File: src/rtl/aes_mask_arbiter.sv
//----------------------------------------------------------------------------
// aes_mask_arbiter
//
// Shares one aes_mask engine between two requesters. Grants are round-robin.
// The granted requester's operands are latched. A one-cycle init/next pulse
// is sent to the engine. The arbiter then waits for engine ready, with a
// timeout. Finally a one-cycle done pulse goes back to the owner.
//
// Ports:
//   clk, reset_n              clock, asynchronous active-low reset
//   req0/1                    command request (level, held until doneX)
//   cmd0/1                    1 = init (key load), 0 = next (block)
//   key0/1, keylen0/1         key and key length (0 = AES-128, 1 = AES-256)
//   block0/1                  data block
//   done0/1                   one-cycle completion pulse per requester
//   result                    result of the last successful command
//   error                     one-cycle timeout flag, coincident with doneX
//   busy                      high whenever the sequencer is not idle
//   mask_init, mask_next      one-cycle command pulses to the engine
//   mask_key, mask_keylen,
//   mask_block                latched operands, stable from ISSUE to DONE
//   mask_result, mask_ready   engine result and ready
//
// Parameter constraints: TIMEOUT in 2..255 and 2**CTR_W > TIMEOUT.
//----------------------------------------------------------------------------
module aes_mask_arbiter #(
   parameter int unsigned TIMEOUT = 64,
   parameter int unsigned CTR_W   = 8
) (
   input  logic         clk,
   input  logic         reset_n,
   input  logic         req0,
   input  logic         cmd0,
   input  logic [127:0] key0,
   input  logic         keylen0,
   input  logic [127:0] block0,
   output logic         done0,
   input  logic         req1,
   input  logic         cmd1,
   input  logic [127:0] key1,
   input  logic         keylen1,
   input  logic [127:0] block1,
   output logic         done1,
   output logic [127:0] result,
   output logic         error,
   output logic         busy,
   output logic         mask_init,
   output logic         mask_next,
   output logic [127:0] mask_key,
   output logic         mask_keylen,
   output logic [127:0] mask_block,
   input  logic [127:0] mask_result,
   input  logic         mask_ready
);

   typedef enum logic [1:0] {
      ST_IDLE,
      ST_ISSUE,
      ST_WAIT,
      ST_DONE
   } state_t;

   localparam logic [CTR_W-1:0] CTR_LAST = CTR_W'(TIMEOUT - 1);

   state_t           state;
   state_t           state_nxt;
   logic [CTR_W-1:0] ctr;
   logic             grant_id;
   logic             last_grant;
   logic             op_cmd;
   logic             timeout_flag;

   logic             grant_valid;
   logic             grant_sel;
   logic             wait_ready;
   logic             wait_expire;

   // Arbitration. A lone request wins outright. A tie goes to the requester
   // that was not served last.
   always_comb begin
      // NOTE: every always_comb output gets a default first. A path that
      // leaves a signal unassigned would otherwise infer a latch.
      grant_valid = req0 | req1;
      grant_sel   = 1'b0;
      if (req0 && req1) begin
         grant_sel = ~last_grant;
      end else if (req1) begin
         grant_sel = 1'b1;
      end
   end

   // The first WAIT cycle is blanking, so ready is only honoured from
   // counter 1 onward. Ready outranks expiry in the same cycle.
   assign wait_ready  = (ctr != '0) && mask_ready;
   assign wait_expire = (ctr == CTR_LAST);

   always_comb begin
      state_nxt = state;
      unique case (state)
         ST_IDLE:  if (grant_valid) state_nxt = ST_ISSUE;
         ST_ISSUE: state_nxt = ST_WAIT;
         ST_WAIT:  if (wait_ready || wait_expire) state_nxt = ST_DONE;
         ST_DONE:  state_nxt = ST_IDLE;
         default:  state_nxt = ST_IDLE;
      endcase
   end

   always_ff @(posedge clk or negedge reset_n) begin
      // NOTE: sequential state uses non-blocking assignments only. This keeps
      // every flop sampling pre-edge values, whatever the statement order.
      if (!reset_n) state <= ST_IDLE;
      else          state <= state_nxt;
   end

   always_ff @(posedge clk or negedge reset_n) begin
      if (!reset_n) begin
         // NOTE: the wide operand and result registers are reset as well.
         // A reset mid-command must leave nothing of the aborted operation
         // visible on the outputs.
         ctr          <= '0;
         grant_id     <= 1'b0;
         last_grant   <= 1'b1;
         op_cmd       <= 1'b0;
         timeout_flag <= 1'b0;
         result       <= '0;
         mask_key     <= '0;
         mask_keylen  <= 1'b0;
         mask_block   <= '0;
      end else begin
         unique case (state)
            ST_IDLE: begin
               if (grant_valid) begin
                  grant_id    <= grant_sel;
                  op_cmd      <= grant_sel ? cmd1    : cmd0;
                  mask_key    <= grant_sel ? key1    : key0;
                  mask_keylen <= grant_sel ? keylen1 : keylen0;
                  mask_block  <= grant_sel ? block1  : block0;
               end
            end
            ST_ISSUE: begin
               ctr <= '0;
            end
            ST_WAIT: begin
               ctr <= ctr + 1'b1;
               if (wait_ready) begin
                  result       <= mask_result;
                  timeout_flag <= 1'b0;
               end else if (wait_expire) begin
                  timeout_flag <= 1'b1;
               end
            end
            ST_DONE: begin
               last_grant <= grant_id;
            end
            default: ;
         endcase
      end
   end

   // Outputs decode directly from the state register, so all of them read
   // zero as soon as reset forces the state back to IDLE.
   assign busy      = (state != ST_IDLE);
   assign mask_init = (state == ST_ISSUE) &&  op_cmd;
   assign mask_next = (state == ST_ISSUE) && !op_cmd;
   assign done0     = (state == ST_DONE)  && !grant_id;
   assign done1     = (state == ST_DONE)  &&  grant_id;
   assign error     = (state == ST_DONE)  &&  timeout_flag;

endmodule

File: config.mk
export PLATFORM = asap7
export DESIGN_NAME = aes_mask_arbiter
export DESIGN_NICKNAME = d
export VERILOG_FILES = /design/src/rtl/aes_mask_arbiter.sv
export SDC_FILE = /design/constraint.sdc
export NUM_CORES = 1
export LEC_CHECK = 0
export BUFFER_PORTS_ARGS = -buffer_cell BUFx2_ASAP7_75t_R
export CAP_MARGIN = 20
export CELL_PAD_IN_SITES_DETAIL_PLACEMENT = 1
export CELL_PAD_IN_SITES_GLOBAL_PLACEMENT = 2
export CORE_AREA = 1 1 34.6 34.8
export CORNER = TC
export DETAILED_ROUTE_END_ITERATION = 10
export DIE_AREA = 0 0 35.6 35.8
export GPL_TIMING_DRIVEN = 0
export PLACE_DENSITY_LB_ADDON = 0.1
export RECOVER_POWER = 50
export SYNTH_ARGS = -nofsm -noshare
export SYNTH_HDL_FRONTEND = slang
export SYNTH_SLANG_ARGS = --single-unit
File: constraint.sdc
# times in ps, capacitances in fF
create_clock -name clk -period 280 [get_ports clk]
set_clock_uncertainty 15 [all_clocks]
set_input_delay 56 -clock clk [delete_from_list [all_inputs] [get_ports clk]]
set_output_delay 56 -clock clk [all_outputs]
set_load 1 [all_outputs]
==> key figures, run 1 <==
Run status
  • Status: finished with violations
  • Violated checks: max-slew violations, negative setup slack

Setup path
  • Reg2Reg Capture Point: mask_key[10]$_DFFE_PN0P_
  • Capturing element type of the critical path: output pin
  • Last element of the critical path: error
  • Critical Path Fanout Max: 5
  • Critical path arrival: between 200 and 300 ps
  • Kind of critical path: reg -> out
  • Worst reg2reg setup slack: -36 ps
  • Logic depth of the worst register-to-register path: 8
  • Critical path, cell by cell: BUFx6f > OR2x6 > NOR2x2 > BUFx6f
  • Slowest library cell on the worst path: DFFASRHQNx1
  • Most common cell on crit path: BUFx6f
  • Nature of the critical path startpoint: flip-flop
  • Origin of the worst setup path: state[1]$_DFFE_PN0P_
  • Reg-to-reg startpoint: state[1]$_DFFE_PN0P_
  • Data required time at the worst endpoint: 209 ps
  • Delay of the slowest cell on the worst path: between 70 and 80 ps

Power
  • Power density cells: approximately 24,000 nW/um2
  • Total Power Consumption: between 10 and 15 mW
  • Lkg Pwr: 506 nW
  • Worst IR drop on VDD: 7.67 mV

Layout
  • Antenna diode count: 0
  • Fraction of final layout cells with drive strength greater than 1: roughly two thirds
  • Post-route core utilization: 50.8%
  • Area added between synthesis and finish: 80.0%
  • Number of nets in the layout: ~5,700

Clock tree
  • Clock tree from TritonCTS: built
  • Clock latency at the later pin of the worst-skew pair: 103 ps
  • Total clock buffers created by CTS: 26
  • Clk slew on worst S/H paths: 20 ps
  • Root Driver: BUFx8
  • Max Buffers Root-to-Sink: 3
  • H-tree lvl count: 1
  • Num Clock Sinks: 399

Drt
  • Initial DRC Count: 453
  • Via count of the routed design: about 35,000
  • DRT Pass-1 Iters: 4
  • M3 wirelength from detailed routing: between 6000 and 7000 um
  • DRT M2 WL: approximately 5300 um
  • Total wirelength of the detailed-routed design: ~15,000 um
  • Vias per Instance: 6.45
  • M4 wire length: roughly 2100 um
  • Residual antenna-violating net count after detailed routing: 0
  • Routed len/inst: between 2 and 3 um
  • DRC errors left: 0

Logic synthesis
  • Netlist cell types: 27
  • Mean cell area of the mapped netlist: 0.134 um2
  • Register bit total from synthesis: 399
  • Library cell occupying the most area in the post-synthesis netlist: DFFASRHQNx1
  • Proportion of netlist area held by the largest area contributor: between 40% and 50%
  • Share of async-settable or async-resettable flops after synthesis: 100%
  • Ys Warns: 1
  • Post-Synthesis Cells: ~2,400
  • Synthesized cell area: roughly 320 um2
  • Sequential element share of the synthesized area: a little under half
  • Most instantiated library cell after synthesis: DFFASRHQNx1
  • Top cell types by occurrence after synthesis: 399 x DFFASRHQNx1, 397 x INVx1, 388 x OA21x2, 264 x AO21x1
  • Dominant register cell in the synthesized netlist: DFFASRHQNx1
  • Top post-synthesis cells by area: DFFASRHQNx1 48%, OA21x2 12%, OA211x2 9.6%

Timing
  • Final clock period utilization by the worst path: 119%
  • Number of failing hold endpoints at the final stage: 0
  • Max Slew Vio Count: 27
  • Time the final worst path needs with I/O delays and setup: roughly 330 ps
  • Normalized max-slew margin: -8.24%
  • Slack of the critical path: -54.5 ps
  • Timing-limited maximum frequency: 2990 MHz
  • RSZ-0062 raised after global routing: true
  • Total of endpoints with negative setup slack in the final report: between 500 and 600
  • Worst-Margin Slew: 346 ps

Die
  • Row count: ~120
  • Num ports: between 1,000 and 1,500
  • Starting Density: between 20 and 30%
  • Total die area: ~1300 um2
  • Core area: 1120 um2
  • DIE WIDTH: 35.6 um
  • Height of the die: ~36 um

Flow run
  • Max_cap viols: 0

Placement
  • Sum of net half-perimeters after detailed placement: 10,800 um
  • # port buffers: 1,038
  • Weighted congestion at the end of routability-driven global placement: around 0.6

GRT
  • Total grt overflow: 0
  • Maximum number of pins on one net before global-route repair: 87
  • Global-route usage over all layers: approximately an eighth
  • Wire length of the first global-routing pass: between 20,000 and 25,000 um
  • Vias in the first global route: approximately 32,000

Hold path
  • Hold/Removal Path Class: in -> reg
  • Worst min-delay path startpoint: block1[4]
## worst min path at each step
stage | endpoint | slack (ps) | cells after the start
final | mask_block[4]$_DFFE_PN0P_ | 6 | 4
after global routing | mask_block[4]$_DFFE_PN0P_ | -0.1 | 4
after CTS | mask_block[108]$_DFFE_PN0P_ | 0.08 | 4
after detailed placement | mask_block[16]$_DFFE_PN0P_ | 48 | 1
after global placement | grant_id$_DFFE_PN0P_ | 47 | 1
after floorplan | last_grant$_DFFE_PN1P_ | 14 | 0
## report_power, final
group | switching (mW) | internal (mW)
sequential | 0.456 | 3.02
clock | 0.675 | 0.796
combinational | 3.51 | 5.13
## placed cells by master, fill, tap and decap left out, types with 2 or more instances in the layout
cell / count
INVx3: 7
NAND2x2: 88
DFFASRHQNx1: 399
OA21x2: 388
OR3x1: 132
BUFx12f: 164
BUFx10: 8
NOR2x2: 3
OAI21x1: 5
AND4x1: 2
NOR2x1: 4
INVx2: 2
TIEHIx1: 399
OR2x2: 2
BUFx3: 530
BUFx4: 2
OR4x1: 5
INVx4: 3
AO21x1: 264
BUFx4f: 9
NAND2x1: 174
BUFx2: 1728
INVx1: 394
BUFx8: 8
BUFx16f: 23
BUFx6f: 63
BUFx24: 3
OA211x2: 262
AND3x1: 4
AO32x1: 2
## worst max-delay path, delay by kind of cell, from the launching register on
family / cells / cell delay (ps)
DFF: 1 / 70
buffers and inverters: 2 / 47
and+or+nand+nor: 2 / 41
## area by class of cell
class	instances	area (um2)
Fill cell	8359	552
Timing Repair Buffer	2295	197
Sequential cell	399	151
Multi-Input combinational cell	1343	137
Buffer	204	30.0
Inverter	399	17.6
Tie cell	399	17.5
Clock buffer	39	10.4
Tap cell	311	9.07
Clock inverter	9	1.04
## repair_timing
action,in CTS,in global routing
pin swaps,150,103
endpoints found under the hold margin,510,46
cloned,69,20
hold buffers,853,5
gates resized for setup,595,450
endpoints found under the setup margin,588,788
setup buffers,59,255
## sequential cells by signal (all words and copies together), names as in the netlist
signal,count
mask_block,128
state,2
result,128
grant_id,1
ctr,8
timeout_flag,1
last_grant,1
mask_key,128
op_cmd,1
mask_keylen,1
## layer usage
| layer | global-route usage (%) | share of wire, % | vias up |
|---|---|---|---|
| M1 | - | - | 12800 |
| M2 | 28.4 | 36 | 19100 |
| M3 | 25.2 | 44 | 2252 |
| M4 | 7.30 | 14 | 598 |
| M5 | 4.94 | 6.4 | 6 |
| M6 | 0 | 0 | 2 |
| M7 | 0 | 0.020 | - |
## cells by family after synthesis
kind of cell,count (synthesis),synth area share [%]
other,1,0.0138
AOI/OAI and AO/OA,924,29.8
xor gates and xnor gates,1,0.0506
and+or+nand+nor,418,11.6
DFF,399,47.7
buffers and inverters,615,10.8
## through the flow
| step | worst slack (ps) | instances | cell area, um2 | hold slack [ps] | setup TNS (ps) |
|---|---|---|---|---|---|
| after detailed placement | -64.1 | 4110 | 421 | 47.6 | -15701 |
| after floorplan | 15.0 | 2756 | 334 | 14.3 | 0 |
| after CTS | -64.7 | 5138 | 536 | 0.0837 | -10743 |
| after global placement | -802 | 4105 | 419 | 47.5 | -242365 |
| final | -54.5 | 5398 | 571 | 5.91 | -12183 |
| after global routing | -66.8 | 5398 | 571 | -0.103 | -18555 |
Power figures use the tool's default switching activity.
==> run 2, diff against run 1 <==
--- a/config.mk
+++ b/config.mk
@@ -7,12 +7,12 @@
 export LEC_CHECK = 0
 export BUFFER_PORTS_ARGS = -buffer_cell BUFx2_ASAP7_75t_R
 export CAP_MARGIN = 20
-export CELL_PAD_IN_SITES_DETAIL_PLACEMENT = 1
-export CELL_PAD_IN_SITES_GLOBAL_PLACEMENT = 2
-export CORE_AREA = 1 1 34.6 34.8
+export CELL_PAD_IN_SITES_DETAIL_PLACEMENT = 0
+export CELL_PAD_IN_SITES_GLOBAL_PLACEMENT = 1
+export CORE_AREA = 1 1 34.2 34.4
 export CORNER = TC
 export DETAILED_ROUTE_END_ITERATION = 10
-export DIE_AREA = 0 0 35.6 35.8
+export DIE_AREA = 0 0 35.2 35.4
 export GPL_TIMING_DRIVEN = 0
 export PLACE_DENSITY_LB_ADDON = 0.1
 export RECOVER_POWER = 50
==> constraint.sdc (replaced) <==
# times in ps, capacitances in fF
create_clock -name clk -period 427 [get_ports clk]
set_clock_uncertainty 15 [all_clocks]
set_input_delay 85.4 -clock clk [delete_from_list [all_inputs] [get_ports clk]]
set_output_delay 85.4 -clock clk [all_outputs]
set_load 1 [all_outputs]
==> run 2 against run 1 <==
Effect of this change:
- the flow finishes with violations (max-slew violations)
- utilization fell by 11 points
- critical path depth is 1 higher
- wire length decreased by 13%
- sequential power is 34% lower
- via count fell by 16%
- hold slack improved by 2.3 ps
- count of clock-buffer cells in the layout is 2 lower
- largest cell class is now sequential cells
==> key figures, run 2 (synthesized netlist as in run 1, its figures left out) <==
Setup path
  • Critical path arrival: around 310 ps
  • Critical path buffer and inverter count: 3
  • Nature of the critical path startpoint: flip-flop
  • Slowest library cell on the worst path: DFFASRHQNx1
  • Data required time at the worst endpoint: 327 ps
  • Delay of the slowest cell on the worst path: between 50 and 60 ps
  • Family with the most delay on the worst path: buffers and inverters
  • Kind of critical path: reg -> out
  • Critical Path Fanout Max: 10
  • Capturing element type of the critical path: output pin
  • Critical path, cell by cell: BUFx3 > INVx1 > NAND2x1 > NOR2x1 > BUFx2

Layout
  • Multi-input gate area in the final layout: approximately 130 um2
  • Total non-filler cell area in the finished layout: 436 um2
  • Most common cell after layout, fill and taps aside: BUFx2
  • Non-filler cells in the finished layout: around 4,200
  • Fraction of final layout cells with drive strength greater than 1: 51.8%
  • Sequential cell area in the final layout: around 150 um2
  • Area added between synthesis and finish: 37.5%
  • Most used cells in the layout excluding fill and tap cells: 1,278 x BUFx2, 399 x DFFASRHQNx1, 399 x TIEHIx1
  • Biggest registers after layout: mask_block: 128 flops, mask_key: 128 flops, result: 128 flops
  • Number of nets in the layout: ~4,500
  • Post-route core utilization: 39.6%
  • Fill cell instance count of the final layout: between 6,000 and 7,000
  • Antenna diode count: 0

Run status
  • Status: finished with violations
  • Violated checks: max-slew violations

Flow run
  • Max_cap viols: 0

Hold path
  • Hold/Removal Path Class: in -> reg

Timing
  • Number of failing hold endpoints at the final stage: 0
  • Smallest hold slack: 8.18 ps
  • Max Slew Vio Count: between 40 and 50
  • Normalized max-slew margin: -10.1%
  • Setup tns final: 0 ps
  • Worst-Margin Slew: about 350 ps
  • Timing-limited maximum frequency: ~2500 MHz
  • Total of endpoints with negative setup slack in the final report: 0
  • Time the final worst path needs with I/O delays and setup: between 400 and 500 ps
  • Final clock period utilization by the worst path: 95.5%
  • RSZ-0062 raised after global routing: false

Drt
  • Via count of the routed design: approximately 29,000
  • DRC errors left: 0
  • Routed len/inst: 3.09 um
  • Vias per Instance: 6.92
  • Residual antenna-violating net count after detailed routing: 0
  • Initial DRC Count: 505
  • Total wirelength of the detailed-routed design: approximately 13,000 um
  • DRT Pass-1 Iters: 5

Clock tree
  • Root Driver: BUFx8
  • Clk slew on worst S/H paths: about 18 ps
  • Clock latency at the later pin of the worst-skew pair: 101 ps
  • Total clock buffers created by CTS: 26
  • Post-cts resize count: 0
  • CTS hold repair buffers: 51
  • Number of post-CTS setup repair buffers: 0
  • Clock tree from TritonCTS: built
  • Num Clock Sinks: between 300 and 400
  • H-tree lvl count: 1
  • Max Buffers Root-to-Sink: 3

Placement
  • # port buffers: between 1,000 and 1,500
  • Weighted congestion at the end of routability-driven global placement: roughly 0.62
  • Dpl cell area: 421 um2
  • Sum of net half-perimeters after detailed placement: ~10,000 um
  • Placed instance count: a little over 4,000

Die
  • DIE WIDTH: about 35 um
  • Row count: 123
  • Core area: 1100 um2
  • Num ports: roughly 1,000
  • Starting Density: between 20% and 30%
  • Total die area: about 1200 um2
  • Height of the die: roughly 35 um

Power
  • Worst IR drop on VDD: 4.82 mV
  • Lkg Pwr: about 310 nW
  • Power density cells: about 15,000 nW/um2

GRT
  • Maximum number of pins on one net before global-route repair: 90
  • Vias in the first global route: between 20,000 and 30,000
  • Wire length of the first global-routing pass: roughly 18,000 um
  • Global-route usage over all layers: 12.0%
  • Total grt overflow: 0
[run 2: power by group]
part | switching, mW | leakage [nW] | internal [mW] | total [mW]
registers | 0.324 | 74.2 | 1.98 | 2.31
logic | 1.75 | 224 | 1.78 | 3.52
clock network | 0.435 | 15.6 | 0.468 | 0.903
total | 2.50 | 314 | 4.23 | 6.73
[run 2: per-stage QoR]
stage,total power [mW],setup WS (ps)
after detailed placement,5.88,46.2
after floorplan,4.63,154
after global routing,7.01,3.26
final,6.73,19.4
after CTS,6.80,12.9
after global placement,5.91,-752
[run 2: path summary, 6_finish.rpt]
check / end / cells past startpoint / start / slack (ps)
worst max-delay path: mask_init / 5 / state[0]$_DFFE_PN0P_ / 19
worst min-delay path: result[71]$_DFFE_PN0P_ / 3 / mask_result[71] / 8
worst max register to register: mask_block[90]$_DFFE_PN0P_ / 6 / last_grant$_DFFE_PN1P_ / 74
worst min register to register: grant_id$_DFFE_PN0P_ / 1 / grant_id$_DFFE_PN0P_ / 47
max in group asynchronous: mask_block[61]$_DFFE_PN0P_ / 9 / reset_n / 30
min in group asynchronous: mask_key[63]$_DFFE_PN0P_ / 5 / reset_n / 26
[run 2: final cells by class]
class                      instances  area share, %
sequential                       399           34.7
multi-input combinational       1343           30.1
timing repair buffer            1104           18.8
inverter                         399           4.01
tie                              399           4.00
buffer                           216           3.79
clock buffer                      37           2.14
tap                              308           2.06
clock inverter                     9          0.318
[run 2: worst min-delay path, cell delays in order]
cell and delay, ps:
BUFx2 15, OR3x1 25, OA21x2 16
[run 2: metal layers]
layer / wire length [um] / share of wire (%) / global-route usage, %
M5: 1050 / 8.1 / 5.84
M2: 4670 / 36 / 25.8
M3: 5370 / 41 / 20.9
M7: 2 / 0.015 / 0
M4: 1910 / 15 / 7.61
M6: 2 / 0.015 / 0
==> run 3, diff against run 2 <==
--- a/config.mk
+++ b/config.mk
@@ -9,10 +9,10 @@
 export CAP_MARGIN = 20
 export CELL_PAD_IN_SITES_DETAIL_PLACEMENT = 0
 export CELL_PAD_IN_SITES_GLOBAL_PLACEMENT = 1
-export CORE_AREA = 1 1 34.2 34.4
+export CORE_AREA = 1 1 34.6 34.8
 export CORNER = TC
 export DETAILED_ROUTE_END_ITERATION = 10
-export DIE_AREA = 0 0 35.2 35.4
+export DIE_AREA = 0 0 35.6 35.8
 export GPL_TIMING_DRIVEN = 0
 export PLACE_DENSITY_LB_ADDON = 0.1
 export RECOVER_POWER = 50
==> constraint.sdc (replaced) <==
# times in ps, capacitances in fF
create_clock -name clk -period 465 [get_ports clk]
set_clock_uncertainty 15 [all_clocks]
set_input_delay 93 -clock clk [delete_from_list [all_inputs] [get_ports clk]]
set_output_delay 93 -clock clk [all_outputs]
set_load 1 [all_outputs]
==> run 3 against run 2 <==
Effect of this change:
- the flow still finishes with violations (max-slew violations)
- first-iteration DRC count fell by 0.40%
- worst setup slack improved by 21 ps
- power fell by 8.3%
- die area rose by 2.3%
- global-route usage fell by 0.11 points
- non-clock buffer count fell by 60
- critical path depth did not move
- flip-flop and latch count did not move
==> key figures, run 3 (synthesized netlist as in run 1, its figures left out) <==
Run status
  • Status: finished with violations
  • Violated checks: max-slew violations

Die
  • DIE WIDTH: between 30 and 40 um
  • Total die area: ~1300 um2
  • Core area: approximately 1100 um2
  • Height of the die: about 36 um
  • Starting Density: roughly 28%
  • Row count: roughly 120
  • Num ports: approximately 1,000

Setup path
  • Data required time at the worst endpoint: between 300 and 400 ps
  • Nature of the critical path startpoint: flip-flop
  • Kind of critical path: reg -> out
  • Critical path arrival: between 300 and 400 ps
  • Capturing element type of the critical path: output pin
  • Critical Path Fanout Max: 10

Clock tree
  • Total clock buffers created by CTS: 25
  • Clock tree from TritonCTS: built
  • Number of post-CTS setup repair buffers: 0
  • Clock latency at the later pin of the worst-skew pair: about 100 ps
  • H-tree lvl count: 1
  • Num Clock Sinks: between 300 and 400
  • Max Buffers Root-to-Sink: 3
  • Clk slew on worst S/H paths: 17 ps
  • Root Driver: BUFx8

Placement
  • Dpl cell area: between 400 and 500 um2
  • # port buffers: around 1,000
  • Weighted congestion at the end of routability-driven global placement: between 0.6 and 0.7
  • Sum of net half-perimeters after detailed placement: between 10,000 and 15,000 um

Layout
  • Antenna diode count: 0
  • Fraction of final layout cells with drive strength greater than 1: 51.0%
  • Number of nets in the layout: between 4,000 and 5,000
  • Biggest registers after layout: mask_block: 128 flops, mask_key: 128 flops, result: 128 flops
  • Most common cell after layout, fill and taps aside: BUFx2
  • Total non-filler cell area in the finished layout: approximately 430 um2
  • Most used cells in the layout excluding fill and tap cells: 1,216 x BUFx2, 399 x DFFASRHQNx1, 399 x TIEHIx1
  • Area added between synthesis and finish: 35.8%

GRT
  • Wire length of the first global-routing pass: approximately 18,000 um
  • Vias in the first global route: between 20,000 and 30,000
  • Global-route usage over all layers: a little under an eighth
  • Maximum number of pins on one net before global-route repair: between 90 and 100
  • Total grt overflow: 0

Drt
  • DRT Pass-1 Iters: 5
  • Total wirelength of the detailed-routed design: ~13,000 um
  • M4 wire length: 1960 um
  • DRC errors left: 0
  • Via count of the routed design: about 29,000
  • Residual antenna-violating net count after detailed routing: 0
  • Initial DRC Count: ~500
  • DRT M2 WL: around 4700 um
  • M3 wirelength from detailed routing: 5320 um
  • Routed len/inst: 3.16 um
  • Vias per Instance: slightly below 7

Power
  • Power density cells: roughly 14,000 nW/um2
  • Lkg Pwr: ~300 nW
  • Worst IR drop on VDD: roughly 3.8 mV

Timing
  • Number of failing hold endpoints at the final stage: 0
  • Time the final worst path needs with I/O delays and setup: ~420 ps
  • Worst-Margin Slew: roughly 440 ps
  • Timing-limited maximum frequency: 2360 MHz
  • Final clock period utilization by the worst path: about nine tenths
  • Setup tns final: 0 ps
  • RSZ-0062 raised after global routing: false
  • Normalized max-slew margin: -38.3%
  • Max Slew Vio Count: between 70 and 80
  • Total of endpoints with negative setup slack in the final report: 0

Flow run
  • Max_cap viols: 0

Hold path
  • Hold/Removal Path Class: in -> reg
==> run 3: cell types whose count changed in the layout (fill, tap and decap cells not counted) <==
cell          before   now
INVx3              0     6
INVx4              4     2
BUFx3             40    37
BUFx16f           23    22
BUFx4f             0     1
BUFx8              4     7
BUFx24             4     3
CKINVDCx11         1     0
CKINVDCx5p33       1     0
BUFx2           1278  1216
INVx8              0     1
==> run 3: power by group <==
group | leakage, nW | total [mW] | internal, mW | switching (mW)
combinational | 219 | 3.23 | 1.62 | 1.60
sequential | 74.2 | 2.12 | 1.82 | 0.303
clock | 15.5 | 0.825 | 0.426 | 0.399
==> run 3: layer usage <==
metal | global-route usage (%) | part of all wire (%) | up-vias
M2 | 25.3 | 36 | 15700
M5 | 5.80 | 8.7 | 4
M6 | 0 | 0 | 0
M7 | 0 | 0 | -
M3 | 20.5 | 40 | 2029
M1 | - | - | 10400
M4 | 7.95 | 15 | 636
==> run 3: layout make-up <==
cell class / instances / area, um2
buffer: 216 / 16.5
clock buffer: 34 / 9.17
tap: 311 / 9.07
fill: 6348 / 692
multi-input combinational: 1343 / 131
tie: 399 / 17.5
inverter: 399 / 17.5
sequential: 399 / 151
timing repair buffer: 1044 / 77.3
clock inverter: 12 / 1.09
==> run 3: metrics by stage <==
step	utilization (%)	worst slack, ps	cells	hold slack (ps)	total power, mW
3_3_place_gp	37.3	-727	4105	52.0	5.43
5_1_grt	38.4	18.2	4157	7.05	6.44
6_report	38.4	40.7	4157	15.3	6.18
2_1_floorplan	-	185	2756	44.7	4.26
4_1_cts	38.5	40.0	4157	1.75	6.25
3_5_place_dp	37.5	65.3	4110	52.1	5.42
==> run 3: path summary, 6_finish.rpt <==
| path | start | end | slack, ps | depth (start not counted) |
|---|---|---|---|---|
| worst min register to register | grant_id$_DFFE_PN0P_ | grant_id$_DFFE_PN0P_ | 49 | 1 |
| max in group asynchronous | reset_n | result[123]$_DFFE_PN0P_ | 46 | 5 |
| worst max register to register | last_grant$_DFFE_PN1P_ | mask_block[118]$_DFFE_PN0P_ | 113 | 6 |
| worst min-delay path | req0 | grant_id$_DFFE_PN0P_ | 15 | 3 |
| min in group asynchronous | reset_n | mask_block[0]$_DFFE_PN0P_ | 67 | 3 |
| worst max-delay path | state[0]$_DFFE_PN0P_ | mask_init | 41 | 5 |
==> run 3: critical path, stage by stage, from the launching register on <==
cell	delay, ps
DFFASRHQNx1	54
BUFx2	33
INVx1	35
NAND2x1	46
NOR2x1	17
BUFx2	26
==> run 3: timing repair <==
action                                 CTS  global route
hold buffers                             1             0
gates resized for setup                  0             0
endpoints found under the hold margin   31             0
